$ cat config.mk
export PLATFORM = asap7
export DESIGN_NAME = ale_stream_div
export DESIGN_NICKNAME = d
export VERILOG_FILES = /design/src/rtl/ale_stream_div.sv
export SDC_FILE = /design/constraint.sdc
export NUM_CORES = 1
export LEC_CHECK = 0
export ABC_AREA = 1
export BUFFER_PORTS_ARGS = -buffer_cell BUFx4_ASAP7_75t_R
export CAP_MARGIN = 5
export CORE_MARGIN = 1.2
export CORE_UTILIZATION = 34
export CORNER = TC
export DETAILED_ROUTE_END_ITERATION = 7
export PLACE_DENSITY = 0.57
export SETUP_SLACK_MARGIN = 10.0
export SLEW_MARGIN = 30
export SYNTH_ARGS = -nofsm -noshare
export SYNTH_HDL_FRONTEND = slang
export SYNTH_SLANG_ARGS = --single-unit
$ cat constraint.sdc
# times in ps, capacitances in fF
create_clock -name clk -period 1270 [get_ports clk]
set_clock_uncertainty 20 [all_clocks]
set_input_delay 63.5 -clock clk [delete_from_list [all_inputs] [get_ports clk]]
set_output_delay 63.5 -clock clk [all_outputs]
set_load 1 [all_outputs]
$ cat src/rtl/ale_stream_div.sv
// rtl/ale_stream_div.sv - atmospheric light estimator with iterative reciprocal divider
//
// Purpose: takes one WIN x WIN RGB window per valid cycle, reduces it to
// per-channel minima and a dark-channel value, tracks the brightest dark pixel
// over a frame of IMG_W*IMG_H pixels, and at frame end snapshots/clamps A and
// computes floor(2^INV_W / A) per channel with a restoring radix-2 divider.
//
// Ports:
//   clk, rst                 clock, asynchronous active-high reset
//   in_valid                 window valid (no backpressure)
//   in_sof                   first pixel of a frame (qualified by in_valid)
//   in_win                   WIN*WIN pixels, pixel k at [k*3*DW +: 3*DW], R in MSBs
//   a_r, a_g, a_b            atmospheric light, held until the next result
//   inv_a_r, inv_a_g, inv_a_b  saturated Q0.INV_W reciprocals of A
//   a_valid                  one-cycle pulse when A/inv update
//   busy                     divider running
//   overrun                  one-cycle pulse when a frame end is dropped
module ale_stream_div #(
    parameter int DW       = 8,
    parameter int WIN      = 3,
    parameter int IMG_W    = 512,
    parameter int IMG_H    = 512,
    parameter int INV_W    = 16,
    parameter int A_MIN    = 16,
    parameter int TIE_MODE = 0
) (
    input  logic                      clk,
    input  logic                      rst,
    input  logic                      in_valid,
    input  logic                      in_sof,
    input  logic [WIN*WIN*3*DW-1:0]   in_win,
    output logic [DW-1:0]             a_r,
    output logic [DW-1:0]             a_g,
    output logic [DW-1:0]             a_b,
    output logic [INV_W-1:0]          inv_a_r,
    output logic [INV_W-1:0]          inv_a_g,
    output logic [INV_W-1:0]          inv_a_b,
    output logic                      a_valid,
    output logic                      busy,
    output logic                      overrun
);

    localparam int NPIX = WIN * WIN;
    localparam int NTOT = IMG_W * IMG_H;
    localparam int CW   = (NTOT > 1) ? $clog2(NTOT) : 1;
    localparam int SW   = $clog2(INV_W + 1);
    localparam logic [CW-1:0] LAST_IDX  = CW'(NTOT - 1);
    localparam logic [SW-1:0] LAST_STEP = SW'(INV_W);
    localparam logic [DW-1:0] AMIN_C    = DW'(A_MIN);
    localparam longint RST_Q = (longint'(1) << INV_W) / ((longint'(1) << DW) - 1);
    localparam logic [INV_W-1:0] RST_INV =
        (RST_Q > ((longint'(1) << INV_W) - 1)) ? {INV_W{1'b1}} : INV_W'(RST_Q);

    typedef enum logic [1:0] {S_IDLE, S_DIV, S_DONE} state_t;
    state_t state, state_nx;

    // Stage 1: window minima and pixel position
    logic [DW-1:0]   win_r, win_g, win_b;
    logic [3*DW-1:0] px;

    always_comb begin
        win_r = '1;
        win_g = '1;
        win_b = '1;
        px    = '0;
        for (int k = 0; k < NPIX; k++) begin
            px = in_win[k*3*DW +: 3*DW];
            if (px[3*DW-1 -: DW] < win_r) win_r = px[3*DW-1 -: DW];
            if (px[2*DW-1 -: DW] < win_g) win_g = px[2*DW-1 -: DW];
            if (px[DW-1:0]       < win_b) win_b = px[DW-1:0];
        end
    end

    logic [CW-1:0] pix_cnt, pix_idx;
    logic          pix_last;
    logic          s1_valid, s1_first, s1_last;
    logic [DW-1:0] s1_r, s1_g, s1_b;

    // in_sof forces index 0, discarding any partial frame in progress
    assign pix_idx  = in_sof ? '0 : pix_cnt;
    assign pix_last = (pix_idx == LAST_IDX);

    always_ff @(posedge clk or posedge rst) begin
        if (rst) begin
            pix_cnt  <= '0;
            s1_valid <= 1'b0;
            s1_first <= 1'b0;
            s1_last  <= 1'b0;
            s1_r     <= '0;
            s1_g     <= '0;
            s1_b     <= '0;
        end else begin
            s1_valid <= in_valid;
            if (in_valid) begin
                pix_cnt  <= pix_last ? '0 : pix_idx + CW'(1);
                s1_first <= (pix_idx == '0);
                s1_last  <= pix_last;
                s1_r     <= win_r;
                s1_g     <= win_g;
                s1_b     <= win_b;
            end
        end
    end

    // Stage 2: dark channel and running maximum
    logic [DW-1:0] dark, mx_dark, mx_r, mx_g, mx_b;
    logic          upd, s2_last;

    always_comb begin
        dark = s1_r;
        if (s1_g < dark) dark = s1_g;
        if (s1_b < dark) dark = s1_b;
        upd = s1_first || ((TIE_MODE != 0) ? (dark >= mx_dark) : (dark > mx_dark));
    end

    always_ff @(posedge clk or posedge rst) begin
        if (rst) begin
            s2_last <= 1'b0;
            mx_dark <= '0;
            mx_r    <= '0;
            mx_g    <= '0;
            mx_b    <= '0;
        end else begin
            s2_last <= s1_valid & s1_last;
            if (s1_valid && upd) begin
                mx_dark <= dark;
                mx_r    <= s1_r;
                mx_g    <= s1_g;
                mx_b    <= s1_b;
            end
        end
    end

    // Divider control
    logic [1:0]    ch;
    logic [SW-1:0] step;

    assign busy = (state != S_IDLE);

    always_ff @(posedge clk or posedge rst) begin
        if (rst) state <= S_IDLE;
        else     state <= state_nx;
    end

    always_comb begin
        state_nx = state;
        case (state)
            S_IDLE:  if (s2_last) state_nx = S_DIV;
            S_DIV:   if (step == LAST_STEP && ch == 2'd2) state_nx = S_DONE;
            S_DONE:  state_nx = S_IDLE;
            default: state_nx = S_IDLE;
        endcase
    end

    // Divider datapath: dividend is a 1 followed by INV_W zeros, fed MSB first
    logic [DW-1:0]    dv_r, dv_g, dv_b, div_d;
    logic [DW:0]      rem, rem_sh, rem_nx;
    logic [INV_W:0]   q, q_nx;
    logic [INV_W-1:0] q_sat, q_r, q_g, q_b;
    logic             ge;

    always_comb begin
        div_d  = (ch == 2'd0) ? dv_r : (ch == 2'd1) ? dv_g : dv_b;
        rem_sh = {rem[DW-1:0], (step == '0)};
        ge     = (rem_sh >= {1'b0, div_d});
        rem_nx = ge ? (rem_sh - {1'b0, div_d}) : rem_sh;
        q_nx   = {q[INV_W-1:0], ge};
        // A=1 gives 2^INV_W and A=0 gives all ones; both saturate here
        q_sat  = q_nx[INV_W] ? {INV_W{1'b1}} : q_nx[INV_W-1:0];
    end

    always_ff @(posedge clk or posedge rst) begin
        if (rst) begin
            dv_r    <= '0;
            dv_g    <= '0;
            dv_b    <= '0;
            ch      <= '0;
            step    <= '0;
            rem     <= '0;
            q       <= '0;
            q_r     <= '0;
            q_g     <= '0;
            q_b     <= '0;
            a_r     <= '1;
            a_g     <= '1;
            a_b     <= '1;
            inv_a_r <= RST_INV;
            inv_a_g <= RST_INV;
            inv_a_b <= RST_INV;
            a_valid <= 1'b0;
            overrun <= 1'b0;
        end else begin
            a_valid <= 1'b0;
            overrun <= s2_last && busy;
            case (state)
                S_IDLE: begin
                    if (s2_last) begin
                        dv_r <= (mx_r < AMIN_C) ? AMIN_C : mx_r;
                        dv_g <= (mx_g < AMIN_C) ? AMIN_C : mx_g;
                        dv_b <= (mx_b < AMIN_C) ? AMIN_C : mx_b;
                        ch   <= '0;
                        step <= '0;
                        rem  <= '0;
                        q    <= '0;
                    end
                end
                S_DIV: begin
                    if (step == LAST_STEP) begin
                        step <= '0;
                        rem  <= '0;
                        q    <= '0;
                        ch   <= ch + 2'd1;
                        case (ch)
                            2'd0:    q_r <= q_sat;
                            2'd1:    q_g <= q_sat;
                            default: q_b <= q_sat;
                        endcase
                    end else begin
                        step <= step + SW'(1);
                        rem  <= rem_nx;
                        q    <= q_nx;
                    end
                end
                S_DONE: begin
                    a_r     <= dv_r;
                    a_g     <= dv_g;
                    a_b     <= dv_b;
                    inv_a_r <= q_r;
                    inv_a_g <= q_g;
                    inv_a_b <= q_b;
                    a_valid <= 1'b1;
                end
                default: ;
            endcase
        end
    end

endmodule
==> metrics.md, run 1 <==
| Metric | Value |
|---|---|
| Status | `complete, no violations` |
| DRT iter0 DRCs | `452` |
| Grt ovf | `0` |
| Tot GR Track Use | `7.67%` |
| Commonest non-fill, non-tap cell in the layout | `INVx1` |
| Die Span Y | `37.0 um` |
| Max clock buf depth | `3` |
| R2r worst-path depth | `29` |
| Average cell area after synthesis | `0.112 um^2` |
| Post-route ant nets | `0` |
| Max Fanout on Critical Path | `15` |
| DRT Pass-1 Iters | `4` |
| DIE WIDTH | `37.0 um` |
| Number of global-route vias before repair | `29,011` |
| FF+latch count, synth | `257` |
| Critical path endpoint category | `register` |
| Port bufs | `294` |
| Final HPWL DP | `7.62 mm` |
| Slew @ Worst Pin | `187 ps` |
| Post-Synthesis Cells | `3,625` |
| Routed WL per cell | `1.75 um` |
| GP Congestion | `0.562` |
| Nets | `4,846` |
| Most frequent CP cell | `AOI21x1` |
| Post-layout minimum cycle time | `1195 ps` |
| Worst path max stage delay | `40 ps` |
| Slew Viols, Final | `0` |
| Final Hold Fails | `0` |
| Slack of the critical path | `75.3 ps` |
| Max VDD drop | `1.24 mV` |
| Final hold slack | `4.50 ps` |
| Cell Pwr Density | `2430 nW/um^2` |
| H-Tree Depth | `1` |
| Hold depth | `1` |
| Largest net degree at the start of global routing | `100` |
| CTS tree | `built` |
| Highest clock rate | `837 MHz` |
| Clock Pin Slew Worst Setup and Hold Paths | `18 ps` |
| Worst path slowest cell | `XNOR2x2` |
| Post-DP Area | `497 um^2` |
| Netlist cell types | `41` |
| Sequential area share after synthesis | `24.0%` |
| Core area | `1180 um^2` |
| Vias | `30,576` |
| WS Path Type | `in2reg` |
| CTS Root Cell | `BUFx8` |
| Crit share post-route | `94.1%` |
| Via/cell ratio | `6.18` |
| Arrival time worst endpoint | `1235 ps` |
| CP required | `1310 ps` |
| Final Cell Area | `508 um^2` |
| Area grow syn2layout | `25.0%` |
| Top-Level Pins | `295` |
| Rel. slew slack | `41.5%` |
| Number of CTS-inserted buffers | `14` |
| Total power | `0.00123 W` |
| Std cell rows | `127` |
| Antenna diodes | `0` |
| Final setup violation count | `0` |
| MaxCap Viol Count | `0` |
| Crit path launch type | `input port` |
| Yosys warning count | `1` |
| DRC viols | `0` |
| Synthesized area | `407 um^2` |
| Most frequent cells in the layout | `INVx1, NAND2x1, NOR2x1` |
| P_leak | `394 nW` |
| Worst-skew pair later-pin latency | `85 ps` |
| Starting Density | `34.4%` |
| Die area | `1370 um^2` |
| Hold crit path type | `in2reg` |
| Routed Wire Length | `8.67 mm` |
| # fillers | `6,433` |
| RSZ-0062 raised after global routing | `no` |
| First-pass GRT wire length | `14.1 mm` |
| Clk sinks | `257` |
| Place WS | `-40.9 ps` |
| Layout cell share with drive strength beyond 1 | `25.8%` |
[cell usage after synthesis]
cell	instances	area share, %
BUFx12f	5	0.32
NAND2x2	33	1.2
AOI22x1	7	0.25
OAI22x1	7	0.25
XOR2x1	1	0.043
BUFx2	66	1.2
OR3x1	26	0.56
OR2x2	4	0.086
NOR3x1	30	1.2
AO32x1	9	0.26
NAND2x1	646	14
AO21x1	205	4.4
XNOR2x1	3	0.13
OA21x2	64	1.6
XNOR2x2	17	0.67
MAJx2	3	0.097
AO221x1	4	0.14
TIEHIx1	1	0.011
AOI21x1	352	10
BUFx6f	27	0.97
AO22x1	27	0.87
OA22x2	1	0.036
NOR2x2	5	0.18
AND5x1	6	0.17
BUFx3	11	0.24
BUFx4f	11	0.32
INVx2	6	0.086
DFFASRHQNx1	257	24
INVx1	624	6.7
NAND3x1	60	2.4
BUFx4	2	0.050
OAI21x1	323	9.3
AOI211x1	11	0.47
NOR2x1	590	13
AND2x2	57	1.2
INVx4	2	0.043
AND3x1	42	0.90
AND4x1	6	0.15
FAx1	6	0.30
XOR2x2	64	2.5
OA211x2	4	0.11
[stage by stage]
step	setup TNS (ps)	std cells	util, %
4_1_cts	0	4914	42.6
3_3_place_gp	-450	4877	42.0
3_5_place_dp	-699	4880	42.0
6_report	0	4944	43.0
2_1_floorplan	-170	3881	-
5_1_grt	0	4944	43.0
[layer usage]
layer  wire (um)  GRT usage, %  up-vias
M1             -             -    13124
M2          3430          17.4    16418
M3          4240          15.8      875
M4           601          1.82      155
M5           401          2.22        4
M6             0             0        0
M7             0             0        -
[sequential cells by signal, summed over array words and instances, names as in the netlist, 16 cells and up]
register / flops
pix_cnt: 18
inv_a_b: 16
inv_a_g: 16
inv_a_r: 16
q: 16
q_b: 16
q_g: 16
q_r: 16
[path summary, 6_finish.rpt]
check,start,end,slack [ps]
setup / recovery,in_win[31],s1_b[1]$_DFFE_PP0P_,75
hold / removal,in_valid,s1_valid$_DFF_PP0_,4
setup reg to reg,s1_r[0]$_DFFE_PP0P_,mx_g[6]$_DFFE_PP0P_,371
hold reg to reg,dv_b[2]$_DFFE_PP0P_,dv_b[2]$_DFFE_PP0P_,36
max in group asynchronous,rst,inv_a_r[0]$_DFFE_PP1P_,895
min in group asynchronous,rst,a_valid$_DFF_PP0_,20
[logic make-up (layout without fill, tap and decap cells)]
family / Yosys count / in the layout / share of synthesized area, %
buffers and inverters: 754 / 1499 / 9.91
adders and majority gates: 9 / 9 / 0.398
other: 1 / 257 / 0.0108
and+or+nand+nor: 1505 / 1505 / 34.6
xor gates and xnor gates: 85 / 85 / 3.37
AOI/OAI and AO/OA: 1014 / 1014 / 27.8
DFF: 257 / 257 / 24.0
[cell type report]
| cell class | count | area, um^2 | share of cell area (%) |
|---|---|---|---|
| multi-input combinational | 2613 | 273 | 53.7 |
| sequential | 257 | 97.4 | 19.2 |
| timing repair buffer | 845 | 83.9 | 16.5 |
| inverter | 632 | 27.9 | 5.49 |
| tie | 257 | 11.2 | 2.21 |
| tap | 318 | 9.27 | 1.82 |
| clock buffer | 21 | 5.51 | 1.08 |
| clock inverter | 1 | 0.321 | 0.0631 |
[power breakdown]
group,internal (W),switching (W),leakage [nW]
combinational,0.000338,0.000438,345
clock,0.0000914,0.0000800,8.63
sequential,0.000253,0.0000331,40.0
[repair_timing]
action,in CTS,in global routing
resized for setup,0,14
setup endpoints to repair,0,21
hold buffers,12,1
endpoints found under the hold margin,12,2
setup buffers,0,21
[worst max-delay path: cells and delay by family]
family	cells	cell delay, ps
xor+xnor	1	40
compound gates	21	386
buf+inv	14	332
simple gates	24	402
No activity file was read; power rests on OpenSTA's default activity.
==> run 2, diff against run 1 <==
==> constraint.sdc (replaced) <==
# times in ps, capacitances in fF
create_clock -name clk -period 1270 [get_ports clk]
set_clock_uncertainty 20 [all_clocks]
set_input_delay 254 -clock clk [delete_from_list [all_inputs] [get_ports clk]]
set_output_delay 254 -clock clk [all_outputs]
set_load 1 [all_outputs]
==> run 2 against run 1 <==
The run now ends with setup timing unresolved. First-iteration DRC count decreased by 13%. Register-to-register slack got worse by 49 ps. Combinational power rose by 7.3%. Cell count increased by 3.5%. Global-route usage grew 0.13 points. Largest power group unchanged.
==> metrics.md, run 2 (same netlist as run 1, synthesis figures left out) <==
| Metric | Value |
|---|---|
| Port bufs | `294` |
| Area grow syn2layout | `31.2%` |
| R2r worst-path depth | `30` |
| Clock Pin Slew Worst Setup and Hold Paths | `17 ps` |
| Flip-flop count of the largest register, all copies and words added | `18` |
| First-pass GRT wire length | `14.3 mm` |
| Crit path launch type | `input port` |
| FF-to-FF setup slack | `322 ps` |
| Final Hold Fails | `0` |
| Number of global-route vias before repair | `29,606` |
| P_leak | `426 nW` |
| Most frequent CP cell | `OAI21x1` |
| # fillers | `6,480` |
| Nets | `5,018` |
| MaxCap Viol Count | `0` |
| Grt ovf | `0` |
| Final core utilization | `45.1%` |
| Final Cell Area | `534 um^2` |
| DRT Pass-1 Iters | `4` |
| Critical path endpoint category | `register` |
| Number of CTS-inserted buffers | `14` |
| Antenna diodes | `0` |
| Max Fanout on Critical Path | `8` |
| DRC viols | `0` |
| Via/cell ratio | `6.08` |
| Final HPWL DP | `7.62 mm` |
| Hold buffer count at CTS | `0` |
| Crit path buf inv count | `12` |
| Commonest non-fill, non-tap cell in the layout | `INVx1` |
| WS Path Type | `in2reg` |
| Crit share post-route | `108%` |
| Std cell rows | `127` |
| Slew Viols, Final | `0` |
| GP Congestion | `0.563` |
| FF/Latch Area | `97.4 um^2` |
| Starting Density | `34.4%` |
| M2 wire length | `3.36 mm` |
| RR Endpoint | `mx_dark[1]$_DFFE_PP0P_` |
| Delay-heaviest family, CP | `compound AO/OA/AOI/OAI gates` |
| CTS tree | `built` |
| Routed Wire Length | `8.81 mm` |
| Rel. slew slack | `8.89%` |
| Layout cell share with drive strength beyond 1 | `30.6%` |
| Hold crit path type | `reg2reg` |
| Max clock buf depth | `3` |
| RSZ-0062 raised after global routing | `yes` |
| Arrival time worst endpoint | `1410 ps` |
| Failing checks | `setup timing` |
| Reg-to-Reg Start | `s1_r[0]$_DFFE_PP0P_` |
| Final setup violation count | `21` |
| Tot GR Track Use | `7.79%` |
| Highest clock rate | `730 MHz` |
| Place WS | `-223 ps` |
| Post-layout minimum cycle time | `1370 ps` |
| Total power | `0.00129 W` |
| Slew @ Worst Pin | `292 ps` |
| Clk sinks | `257` |
| Hold depth | `1` |
| M3 routed WL | `4.39 mm` |
| Core area | `1180 um^2` |
| Top-Level Pins | `295` |
| H-Tree Depth | `1` |
| Post-route ant nets | `0` |
| Max VDD drop | `1.31 mV` |
| Wire length on M4 | `710 um` |
| Worst hold start | `s1_last$_DFFE_PP0P_` |
| Multi-input logic area | `279 um^2` |
| Cell Pwr Density | `2420 nW/um^2` |
| Largest net degree at the start of global routing | `113` |
| Worst path slowest cell | `XOR2x2` |
| Slack of the critical path | `-100 ps` |
| Die area | `1370 um^2` |
| DRT iter0 DRCs | `394` |
| Die Span Y | `37.0 um` |
| CP required | `1309 ps` |
| Most frequent cells in the layout | `INVx1, BUFx3, NAND2x1` |
| TNS Setup | `-1943 ps` |
| Hold Crit Endpoint | `s2_last$_DFF_PP0_` |
| Routed WL per cell | `1.72 um` |
| Post-DP Area | `509 um^2` |
| DIE WIDTH | `37.0 um` |
| Vias | `31,117` |
| CTS Root Cell | `BUFx8` |
| Worst path max stage delay | `38 ps` |
| Largest register by flop count | `pix_cnt` |
| Status | `complete, but fails checks` |
| Worst-skew pair later-pin latency | `85 ps` |
## run 2: changes by cell type in the layout (fill, tap and decap cells not counted), sizes merged
cell  before   now
BUF      866  1038
## run 2: metrics by stage
step           std cells  hold slack (ps)
2_1_floorplan       3881             34.1
3_3_place_gp        4986             36.4
3_5_place_dp        4990             37.0
4_1_cts             5077             36.4
5_1_grt             5116             36.4
6_report            5116             35.3
## run 2: what timing repair did
item                                    CTS  global route
gates cloned                             13             7
resized for setup                       125            85
pin swaps                               129            71
setup buffers                            52            32
endpoints found under the setup margin   21            21
## run 2: metal layers
metal  global-route usage, %  part of all wire [%]  vias to the layer above
M4                      2.23                   8.1                      156
M2                      17.5                    38                    16682
M1                         -                     -                    13467
M6                         0                     0                        0
M3                      16.1                    50                      808
M7                         0                     0                        -
M5                      2.04                   4.0                        4
## run 2: power by group
part	switching [W]	total (W)	internal, W	leakage (nW)
Clock	0.0000797	0.000170	0.0000904	8.57
Combinational	0.000456	0.000834	0.000377	377
Sequential	0.0000330	0.000286	0.000253	40.0
## run 2: worst max-delay path by stage
stage,from,to,slack (ps),depth (start not counted)
after global routing,in_win[36],s1_g[5]$_DFFE_PP0P_,-155,59
final,in_win[12],s1_g[2]$_DFFE_PP0P_,-100,58
after CTS,in_win[39],s1_g[2]$_DFFE_PP0P_,-112,59
after detailed placement,in_win[7],s1_b[1]$_DFFE_PP0P_,-223,58
after global placement,in_win[31],s1_b[6]$_DFFE_PP0P_,-218,57
after floorplan,in_win[11],s1_g[2]$_DFFE_PP0P_,-206,54
## run 2: final cells by class
cell class / instances / share of cell area [%]
well taps: 318 / 1.74
flip-flops and latches: 257 / 18.3
multi-input cells: 2613 / 52.2
clock inverters: 1 / 0.0656
clock buffers: 21 / 1.02
inverters: 632 / 5.27
tie cells: 257 / 2.11
repair buffers: 1017 / 19.3
